[src/rtl/sram_arbiter_if.sv]
// Bundles the two requester handshakes and the external SRAM pins for the arbiter.
// No logic: pure signal grouping, so no latency of its own.
// Backpressure is the level req held until the ack/vld pulse.
interface sram_arbiter_if;
    // write requester
    logic        wr_req;
    logic [17:0] wr_addr;
    logic [31:0] wr_data;
    logic        wr_ack;
    // read requester
    logic        rd_req;
    logic [17:0] rd_addr;
    logic [31:0] rd_data;
    logic        rd_vld;
    // status
    logic        busy;
    // SRAM side
    logic [18:0] sram_addr;
    logic        sram_ce_n;
    logic        sram_oe_n;
    logic        sram_we_n;
    logic        sram_ub_n;
    logic        sram_lb_n;
    logic [15:0] data_o;
    logic        data_oe;
    logic [15:0] data_i;

    // arbiter side
    modport slave (
        input  wr_req, wr_addr, wr_data, rd_req, rd_addr, data_i,
        output wr_ack, rd_data, rd_vld, busy,
        output sram_addr, sram_ce_n, sram_oe_n, sram_we_n, sram_ub_n, sram_lb_n,
        output data_o, data_oe
    );

    // requesters plus pad/SRAM side
    modport master (
        output wr_req, wr_addr, wr_data, rd_req, rd_addr, data_i,
        input  wr_ack, rd_data, rd_vld, busy,
        input  sram_addr, sram_ce_n, sram_oe_n, sram_we_n, sram_ub_n, sram_lb_n,
        input  data_o, data_oe
    );
endinterface

[src/rtl/sram_arbiter.sv]
// Round-robin arbiter splitting 32-bit write/read requests into two 16-bit async SRAM accesses.
// Latency: grant edge to ack/vld pulse = 2*ACC_CYC edges; the requester samples it on the next edge.
// Backpressure: requests are levels; a request raised while busy simply waits in IDLE arbitration.
module sram_arbiter #(
    parameter int unsigned ACC_CYC = 2
) (
    input  logic          clk,
    input  logic          clr,
    sram_arbiter_if.slave bus
);

    typedef enum logic [2:0] {
        IDLE  = 3'd0,
        WR_LO = 3'd1,
        WR_HI = 3'd2,
        RD_LO = 3'd3,
        RD_HI = 3'd4,
        DONE  = 3'd5
    } state_t;

    localparam logic [3:0] CNT_LAST = 4'(ACC_CYC - 1);

    state_t      state_q, state_d;
    logic [3:0]  cnt_q, cnt_d;
    logic        last_wr_q, last_wr_d;     // 1: last grant (and current op) was the write side
    logic [17:0] addr_q, addr_d;
    logic [31:0] wdat_q, wdat_d;
    logic [15:0] rd_lo_q, rd_lo_d;         // shadow of the even word until the pair is complete
    logic [31:0] rd_data_q, rd_data_d;

    logic        ce_n_q, ce_n_d;
    logic        oe_n_q, oe_n_d;
    logic        we_n_q, we_n_d;
    logic        bs_n_q, bs_n_d;           // ub_n and lb_n always move together
    logic [18:0] sram_addr_q, sram_addr_d;
    logic [15:0] data_o_q, data_o_d;
    logic        data_oe_q, data_oe_d;
    logic        wr_ack_q, wr_ack_d;
    logic        rd_vld_q, rd_vld_d;
    logic        busy_q, busy_d;

    logic        phase_end;

    assign phase_end = (cnt_q == CNT_LAST);

    // Next state, phase counter, grant bookkeeping and captured read data.
    always_comb begin
        state_d   = state_q;
        cnt_d     = cnt_q;
        last_wr_d = last_wr_q;
        addr_d    = addr_q;
        wdat_d    = wdat_q;
        rd_lo_d   = rd_lo_q;
        rd_data_d = rd_data_q;
        case (state_q)
            IDLE: begin
                cnt_d = 4'd0;
                // A tie goes to the side that was not served last.
                if (bus.wr_req && (!bus.rd_req || !last_wr_q)) begin
                    state_d   = WR_LO;
                    last_wr_d = 1'b1;
                    addr_d    = bus.wr_addr;
                    wdat_d    = bus.wr_data;
                end else if (bus.rd_req) begin
                    state_d   = RD_LO;
                    last_wr_d = 1'b0;
                    addr_d    = bus.rd_addr;
                end
            end
            WR_LO, WR_HI, RD_LO, RD_HI: begin
                if (phase_end) begin
                    cnt_d = 4'd0;
                    case (state_q)
                        WR_LO:   state_d = WR_HI;
                        RD_LO: begin
                            state_d = RD_HI;
                            rd_lo_d = bus.data_i;
                        end
                        RD_HI: begin
                            state_d   = DONE;
                            // Both halves land together so a half-updated word is never visible.
                            rd_data_d = {bus.data_i, rd_lo_q};
                        end
                        default: state_d = DONE;
                    endcase
                end else begin
                    cnt_d = cnt_q + 4'd1;
                end
            end
            DONE:    state_d = IDLE;
            default: state_d = IDLE;
        endcase
    end

    // Output values for the state/phase being entered, so every pin is a flop output.
    always_comb begin
        ce_n_d      = 1'b1;
        oe_n_d      = 1'b1;
        we_n_d      = 1'b1;
        bs_n_d      = 1'b1;
        data_oe_d   = 1'b0;
        sram_addr_d = sram_addr_q;
        data_o_d    = data_o_q;
        wr_ack_d    = 1'b0;
        rd_vld_d    = 1'b0;
        busy_d      = (state_d != IDLE);
        case (state_d)
            WR_LO, WR_HI: begin
                ce_n_d      = 1'b0;
                bs_n_d      = 1'b0;
                data_oe_d   = 1'b1;
                // Release we_n one cycle early so address and data are held past the write edge.
                we_n_d      = (cnt_d == CNT_LAST);
                sram_addr_d = {addr_d, (state_d == WR_HI)};
                data_o_d    = (state_d == WR_HI) ? wdat_d[31:16] : wdat_d[15:0];
            end
            RD_LO, RD_HI: begin
                ce_n_d      = 1'b0;
                oe_n_d      = 1'b0;
                bs_n_d      = 1'b0;
                sram_addr_d = {addr_d, (state_d == RD_HI)};
            end
            DONE: begin
                wr_ack_d = last_wr_d;
                rd_vld_d = !last_wr_d;
            end
            default: ;
        endcase
    end

    // State and registered outputs; clr aborts any access in flight without an ack.
    always_ff @(posedge clk) begin
        if (clr) begin
            state_q     <= IDLE;
            cnt_q       <= 4'd0;
            last_wr_q   <= 1'b0;
            addr_q      <= 18'd0;
            wdat_q      <= 32'd0;
            rd_lo_q     <= 16'd0;
            rd_data_q   <= 32'd0;
            ce_n_q      <= 1'b1;
            oe_n_q      <= 1'b1;
            we_n_q      <= 1'b1;
            bs_n_q      <= 1'b1;
            sram_addr_q <= 19'd0;
            data_o_q    <= 16'd0;
            data_oe_q   <= 1'b0;
            wr_ack_q    <= 1'b0;
            rd_vld_q    <= 1'b0;
            busy_q      <= 1'b0;
        end else begin
            state_q     <= state_d;
            cnt_q       <= cnt_d;
            last_wr_q   <= last_wr_d;
            addr_q      <= addr_d;
            wdat_q      <= wdat_d;
            rd_lo_q     <= rd_lo_d;
            rd_data_q   <= rd_data_d;
            ce_n_q      <= ce_n_d;
            oe_n_q      <= oe_n_d;
            we_n_q      <= we_n_d;
            bs_n_q      <= bs_n_d;
            sram_addr_q <= sram_addr_d;
            data_o_q    <= data_o_d;
            data_oe_q   <= data_oe_d;
            wr_ack_q    <= wr_ack_d;
            rd_vld_q    <= rd_vld_d;
            busy_q      <= busy_d;
        end
    end

    assign bus.wr_ack    = wr_ack_q;
    assign bus.rd_data   = rd_data_q;
    assign bus.rd_vld    = rd_vld_q;
    assign bus.busy      = busy_q;
    assign bus.sram_addr = sram_addr_q;
    assign bus.sram_ce_n = ce_n_q;
    assign bus.sram_oe_n = oe_n_q;
    assign bus.sram_we_n = we_n_q;
    assign bus.sram_ub_n = bs_n_q;
    assign bus.sram_lb_n = bs_n_q;
    assign bus.data_o    = data_o_q;
    assign bus.data_oe   = data_oe_q;

endmodule

[src/flat_wrapper.sv]
// flat-port wrapper written by rule: the top's interface ports become plain ports
module sram_arbiter_flat 
#(
    parameter int unsigned ACC_CYC = 2
)
  (clk, clr, bus_wr_req, bus_wr_addr, bus_wr_data, bus_rd_req, bus_rd_addr, bus_data_i, bus_wr_ack, bus_rd_data, bus_rd_vld, bus_busy, bus_sram_addr, bus_sram_ce_n, bus_sram_oe_n, bus_sram_we_n, bus_sram_ub_n, bus_sram_lb_n, bus_data_o, bus_data_oe);
  sram_arbiter_if bus_i ();
  input  logic clk;
  input  logic clr;
  input wire logic [$bits(bus_i.wr_req)-1:0] bus_wr_req;
  input wire logic [$bits(bus_i.wr_addr)-1:0] bus_wr_addr;
  input wire logic [$bits(bus_i.wr_data)-1:0] bus_wr_data;
  input wire logic [$bits(bus_i.rd_req)-1:0] bus_rd_req;
  input wire logic [$bits(bus_i.rd_addr)-1:0] bus_rd_addr;
  input wire logic [$bits(bus_i.data_i)-1:0] bus_data_i;
  output wire logic [$bits(bus_i.wr_ack)-1:0] bus_wr_ack;
  output wire logic [$bits(bus_i.rd_data)-1:0] bus_rd_data;
  output wire logic [$bits(bus_i.rd_vld)-1:0] bus_rd_vld;
  output wire logic [$bits(bus_i.busy)-1:0] bus_busy;
  output wire logic [$bits(bus_i.sram_addr)-1:0] bus_sram_addr;
  output wire logic [$bits(bus_i.sram_ce_n)-1:0] bus_sram_ce_n;
  output wire logic [$bits(bus_i.sram_oe_n)-1:0] bus_sram_oe_n;
  output wire logic [$bits(bus_i.sram_we_n)-1:0] bus_sram_we_n;
  output wire logic [$bits(bus_i.sram_ub_n)-1:0] bus_sram_ub_n;
  output wire logic [$bits(bus_i.sram_lb_n)-1:0] bus_sram_lb_n;
  output wire logic [$bits(bus_i.data_o)-1:0] bus_data_o;
  output wire logic [$bits(bus_i.data_oe)-1:0] bus_data_oe;
  assign bus_i.wr_req = bus_wr_req;
  assign bus_i.wr_addr = bus_wr_addr;
  assign bus_i.wr_data = bus_wr_data;
  assign bus_i.rd_req = bus_rd_req;
  assign bus_i.rd_addr = bus_rd_addr;
  assign bus_i.data_i = bus_data_i;
  assign bus_wr_ack = bus_i.wr_ack;
  assign bus_rd_data = bus_i.rd_data;
  assign bus_rd_vld = bus_i.rd_vld;
  assign bus_busy = bus_i.busy;
  assign bus_sram_addr = bus_i.sram_addr;
  assign bus_sram_ce_n = bus_i.sram_ce_n;
  assign bus_sram_oe_n = bus_i.sram_oe_n;
  assign bus_sram_we_n = bus_i.sram_we_n;
  assign bus_sram_ub_n = bus_i.sram_ub_n;
  assign bus_sram_lb_n = bus_i.sram_lb_n;
  assign bus_data_o = bus_i.data_o;
  assign bus_data_oe = bus_i.data_oe;
  sram_arbiter #(.ACC_CYC(ACC_CYC)) u_core (.clk(clk), .clr(clr), .bus(bus_i));
endmodule
[config.mk]
export PLATFORM = asap7
export DESIGN_NAME = sram_arbiter_flat
export DESIGN_NICKNAME = d
export VERILOG_FILES = /design/src/rtl/sram_arbiter_if.sv /design/src/rtl/sram_arbiter.sv /design/src/flat_wrapper.sv
export SDC_FILE = /design/constraint.sdc
export NUM_CORES = 1
export LEC_CHECK = 0
export ABC_AREA = 1
export BUFFER_PORTS_ARGS = -buffer_cell BUFx4_ASAP7_75t_R
export CAP_MARGIN = 0
export CORE_MARGIN = 2.5
export CORE_UTILIZATION = 40
export CORNER = TC
export CTS_BUF_LIST = BUFx4_ASAP7_75t_R BUFx8_ASAP7_75t_R
export DETAILED_ROUTE_END_ITERATION = 10
export PLACE_DENSITY = 0.73
export SYNTH_ARGS = -nofsm -noshare
export SYNTH_HDL_FRONTEND = slang
export SYNTH_SLANG_ARGS = --single-unit
[constraint.sdc]
# times in ps, capacitances in fF
create_clock -name clk -period 390 [get_ports clk]
set_clock_uncertainty 20 [all_clocks]
set_input_delay 78 -clock clk [delete_from_list [all_inputs] [get_ports clk]]
set_output_delay 78 -clock clk [all_outputs]
set_load 0.5 [all_outputs]
# [Word-level counts from Yosys, hierarchy flattened]
# Cells that the tools add are included.
[classes] n_eq_ne=11 shifts=0 order_cmp=0 div=0 addsub=1 n_mux=20 bitwise=2 n_reduce_logical=16 mul=0
[ops] operator="32-bit 2-to-1 mux" n=2
[ops] operator="18-bit 2-to-1 mux" n=3
[ops] operator="19-bit case mux with 2 select lines" n=1
[ops] operator="16-bit 2-to-1 mux" n=1
[ops] operator="3-bit by 2-bit == test with 1-bit output, second input constant" n=4
[ops] operator="3-bit case mux with 2 select lines" n=2
[ops] operator="3-bit == test, second input constant" n=3
[ops] operator="3-bit 2-to-1 mux" n=3
[ops] operator="4-bit by 1-bit == test with 1-bit output, second input constant" n=2
[ops] operator="4-bit case mux with 2 select lines" n=1
[ops] operator="2-bit OR reduction" n=4
[ops] operator="4-bit OR reduction" n=2
[ops] operator="3-bit by 1-bit == test with 1-bit output, second input constant" n=2
[ops] operator="1-bit 2-to-1 mux" n=6
[ops] operator="3-bit AND reduction" n=2
[ops] operator="4-bit by 1-bit adder with 4-bit output, second input constant" n=1
[ops] operator="4-bit 2-to-1 mux" n=1
[ops] operator="1-bit logical NOT" n=3
[ops] operator="3-bit logical NOT" n=1
[ops] operator="3-bit nonzero test" n=1
[ops] operator="1-bit NOT" n=2
[ops] operator="2-bit nonzero test" n=1
[ops] operator="1-bit logical AND" n=1
[ops] operator="1-bit logical OR" n=1
[word_totals] output_inout_bits=76 register_bits=148 latch_bits=0 romBits=0 memories=0 elab_cells=66 ram_bits=0 input_bits=88

# [Longest topological paths before layout]
[logic_depth] word_depth=9 ltp_mapped=13

# [Worst setup path after synthesis]
# No wires, ideal clock.
[synth_path] path_kind="register to register" from="register u_core.state_q[1]" to="register u_core.sram_addr_q[11], in the netlist u_core.bus.sram_addr[11]" slack_ps=37.4 t_required_ps=348.5 path_stages_with_launch=10 setup_time_ps=21.5 arrival_time_ps=311.1 path_buffers=1 cell_sequence="DFFHQNx1 > NAND3x1 > INVx1 > OA21x2 > AOI21x1 > NAND2x1 > NAND2x2 > BUFx3 > OAI21x1 > AOI21x1"
[synth_via] elab_chain_len=7 elab_cells_between_ends=20 cone_classes="eq/ne (8); mux (7); reduce/logical (5)"
[synth_lines] item="start, declared" line="sram_arbiter.sv:23" text="state_t state_q, state_d;"
[synth_lines] item="start signal, assigned" line="sram_arbiter.sv:152" text="state_q <= state_d;"
[synth_lines] item="3-bit by 2-bit == test with 1-bit output or 3-bit by 1-bit == test with 1-bit output (tied branches)" line="sram_arbiter.sv:55, sram_arbiter.sv:73"
[synth_lines] item="3-bit case mux with 2 select lines" line="sram_arbiter.sv:73" text="case (state_q)"
[synth_lines] item="3-bit 2-to-1 mux" line="sram_arbiter.sv:71" text="if (phase_end) begin"
[synth_lines] item="3-bit case mux with 2 select lines" line="sram_arbiter.sv:55" text="case (state_q)"
[synth_lines] item="3-bit by 2-bit == test with 1-bit output (tied with other cells)" line="sram_arbiter.sv:107" text="case (state_d)"
[synth_lines] item="2-bit OR reduction" line="sram_arbiter.sv:107"
[synth_lines] item="2-bit nonzero test (no source line)"
[synth_lines] item="end signal, assigned" line="sram_arbiter.sv:163" text="sram_addr_q <= sram_addr_d;"
[synth_lines] item="end, declared" line="sram_arbiter.sv:35" text="logic [18:0] sram_addr_q, sram_addr_d;"
# Several ways; a longest one is shown, not always the timed one. The select of a mux whose other input is x is not followed.
# A chain may end at the register's enable or synchronous reset.

# [Worst setup path in the final report]
[layout_path] from="register u_core.state_q[2]" to="register u_core.data_o_q[4], in the netlist u_core.bus.data_o[4]"
[layout_via] elab_chain_len=6 elab_cells_between_ends=16 cone_classes="eq/ne (6); mux (7); reduce/logical (3)"
[layout_lines] item="3-bit by 2-bit == test with 1-bit output or 3-bit by 1-bit == test with 1-bit output (tied branches)" line="sram_arbiter.sv:55, sram_arbiter.sv:73"
[layout_lines] item="3-bit case mux with 2 select lines" line="sram_arbiter.sv:73"
[layout_lines] item="3-bit 2-to-1 mux" line="sram_arbiter.sv:71"
[layout_lines] item="3-bit case mux with 2 select lines" line="sram_arbiter.sv:55"
[layout_lines] item="3-bit by 2-bit == test with 1-bit output or 3-bit by 1-bit == test with 1-bit output (tied branches)" line="sram_arbiter.sv:107, sram_arbiter.sv:115"
[layout_lines] item="16-bit 2-to-1 mux or 2-bit OR reduction (tied branches)" line="sram_arbiter.sv:115, sram_arbiter.sv:107"
[layout_lines] item="end signal, assigned" line="sram_arbiter.sv:164" text="data_o_q <= data_o_d;"
[layout_lines] item="end, declared" line="sram_arbiter.sv:36" text="logic [15:0] data_o_q, data_o_d;"
# Several ways; a longest one is shown, not always the timed one.

==> results.sh <==
export IMPL_overflow=0
export IMPL_synth_ff_type="DFFHQNx1"
export IMPL_seq_area_sq_um=43.2
export IMPL_use_m2=0.132
export IMPL_p_clk_frac=0.194
export IMPL_max_cap_violations=0
export IMPL_grt_first_pass_wirelength_um=3570
export IMPL_internal_power_uw=1170
export IMPL_coreArea_sq_um=256
export IMPL_grt_max_degree=75
export IMPL_synthArstFlopShare=0
export IMPL_final_cells=1105
export IMPL_area_growth_pct=22.6
export IMPL_antennaDiodeCount=0
export IMPL_fillers=1292
export IMPL_p_leak_uw=0.120
export IMPL_postSynthAreaPerCell_sq_um=0.126
export IMPL_ir_worst_vdd_mv=5.90
export IMPL_die_area_sq_um=447
export IMPL_dieHeight_um=21.2
export IMPL_gr_max_usage_layer="M2"
export IMPL_finalHoldViolations=0
export IMPL_routed_via_density=6.39
export IMPL_setup_violations_final=0
export IMPL_post_synth_top_area_cell="DFFHQNx1"
export IMPL_yosysWarnings=1
export IMPL_drt_first_pass_iters=4
export IMPL_synth_cell_type_count=28
export IMPL_synth_top_cell_area_share=0.413
export IMPL_yosysMostFrequentCell="INVx1"
export IMPL_wl_per_cell_um=2.06
export IMPL_use_m3=0.105
export IMPL_synth_common_cells="160 x INVx1, 148 x DFFHQNx1, 85 x NOR2x1"
export IMPL_tns_ps=0
export IMPL_placement_rows=59
export IMPL_cts_tree="done"
export IMPL_cp_start_kind="flop"
export IMPL_synthCells=831
export IMPL_p_comb_frac=0.471
export IMPL_status="finished clean"
export IMPL_grt_use_m4=0.0438
export IMPL_root_buffer="BUFx4"
export IMPL_pwr_density_cell_nw_per_um2=15500
export IMPL_relSlewSlack=0.335
export IMPL_drt_initial_drc_count=203
export IMPL_gp_congestion=0.531
export IMPL_p_switching_uw=821
export IMPL_dp_hpwl_um=1730
export IMPL_ys_seq_area_frac=0.413
export IMPL_p_sw_frac=0.413
export IMPL_netlist_area_sq_um=104
export IMPL_synth_nets=919
export IMPL_multi_input_area_sq_um=49.2
export IMPL_cts_inserted_buffers=17
export IMPL_num_io_pins=164
export IMPL_total_power_uw=1990
export IMPL_numClockSinks=148
export IMPL_drive_gt1_frac=0.332
export IMPL_crit_path_end_kind="flop"
export IMPL_fin_util=0.499
export IMPL_start_util=0.407
export IMPL_fin_nets=1062
export IMPL_tightest_slew_ps=213
export IMPL_synth_seq_cells=148
export IMPL_numPortBuffers=163
export IMPL_wl_um=2280
export IMPL_htree_levels=4
export IMPL_cts_max_path_buffers=2
export IMPL_yosys_top_cells_area="DFFHQNx1 41%, NOR2x1 7.1%, INVx1 6.7%"
export IMPL_worstSkewPairLatency_ps=81
export IMPL_drc=0
export IMPL_cp_arrival_ps=417
export IMPL_dieWidth_um=21.2
export IMPL_critPathKind="flop to flop"
export IMPL_rsz0062_at_grt="no"
export IMPL_crit_fanout=27
export IMPL_maxClockFrequency_ghz=2.66
export IMPL_place_inst=1073
export IMPL_clkTransAtPathRegs_ps=21
export IMPL_seq_power_share=0.336
export IMPL_num_vias=7065
export IMPL_period_share=0.965
export IMPL_hold_path_class="input pin to flop"
export IMPL_required_ps=431
export IMPL_min_period_ps=376
export IMPL_grt_pass1_vias=6678
export IMPL_finalMaxSlewViolations=0
export IMPL_grtUsageTotal=0.0618
export IMPL_cts_setup_buffers=0
export IMPL_antenna_left=0
[cells by family after synthesis]
group	count (synthesis)	share of synthesized area
AOI/OAI and AO/OA	235	0.253
xor gates and xnor gates	3	0.00461
DFF	148	0.413
buffers and inverters	222	0.117
and+or+nand+nor	223	0.212
[worst paths after layout]
kind / startpoint / to / slack (ps) / cells after the start
worst min register to register: u_core.wdat_q[17] / u_core.wdat_q[17] / 47 / 2
worst max register to register: u_core.state_q[2] / u_core.bus.data_o[4] / 14 / 10
worst max-delay path: u_core.state_q[2] / u_core.bus.data_o[4] / 14 / 10
worst min-delay path: bus_wr_addr[5] / u_core.addr_q[5] / 6 / 3
[registers in the layout, summed over array words and instances (netlist names)]
register,cells
u_core.state_q,3
u_core.last_wr_q,1
u_core.bus.data_o,16
u_core.bus.sram_we_n,1
u_core.bus.busy,1
u_core.bus.rd_vld,1
u_core.addr_q,18
u_core.bus.wr_ack,1
u_core.bus.data_oe,1
u_core.bus.sram_addr,19
u_core.bus.rd_data,32
u_core.bus.sram_oe_n,1
u_core.cnt_q,4
u_core.bus.sram_ce_n,1
u_core.rd_lo_q,16
u_core.wdat_q,32
[power by group through the flow]
stage | combinational [uW] | sequential, uW | clock [uW]
after floorplan | 778 | 682 | 0
after global placement | 938 | 684 | 0
after detailed placement | 942 | 685 | 0
after CTS | 945 | 666 | 391
after global routing | 990 | 671 | 404
final | 935 | 667 | 385
[metal layers]
layer,routed length (um),up-vias
M7,0,-
M6,0,0
M5,138,0
M4,334,97
M3,934,379
M2,872,3671
M1,-,2918
[placed cells by master (no fill, tap or decap), drive strengths merged, types with 21 or more instances in the layout]
master,synthesis,routed
AO21,52,52
AOI21,60,60
BUF,58,200
DFFHQN,148,148
INV,164,171
NAND2,83,83
NAND3,21,21
NOR2,89,89
OA211,52,52
OAI21,26,26
[critical path, stage by stage, from the launching register on]
cell      delay [ps]
DFFHQNx1          78
NAND3x2           43
INVx1             18
BUFx3             30
NAND2x2           16
BUFx3             43
NOR2x1            20
AO21x1            31
NOR2x1            17
AOI21x1           12
AOI21x1           15
[area by class of cell]
type,instances,share of cell area
Inverter,164,0.0566
Tap cell,118,0.0269
Clock inverter,14,0.0241
Clock buffer,18,0.0240
Timing Repair Buffer,182,0.147
Multi-Input combinational cell,461,0.384
Sequential cell,148,0.337
[metrics by stage]
| stage | hold WS [ps] | instance area, sq um | setup slack (ps) |
|---|---|---|---|
| 2_1_floorplan | 45.2 | 104 | 37.4 |
| 5_1_grt | 1.11 | 128 | 0.782 |
| 6_report | 5.90 | 128 | 13.8 |
| 4_1_cts | 3.91 | 128 | 7.37 |
| 3_3_place_gp | 46.9 | 122 | 25.3 |
| 3_5_place_dp | 47.1 | 122 | 19.4 |
[what timing repair did]
action,4_1_cts,5_1_grt
hold buffers,0,0
setup endpoints to repair,0,6
gates resized for setup,0,2
(Power assumes the default switching activity.)
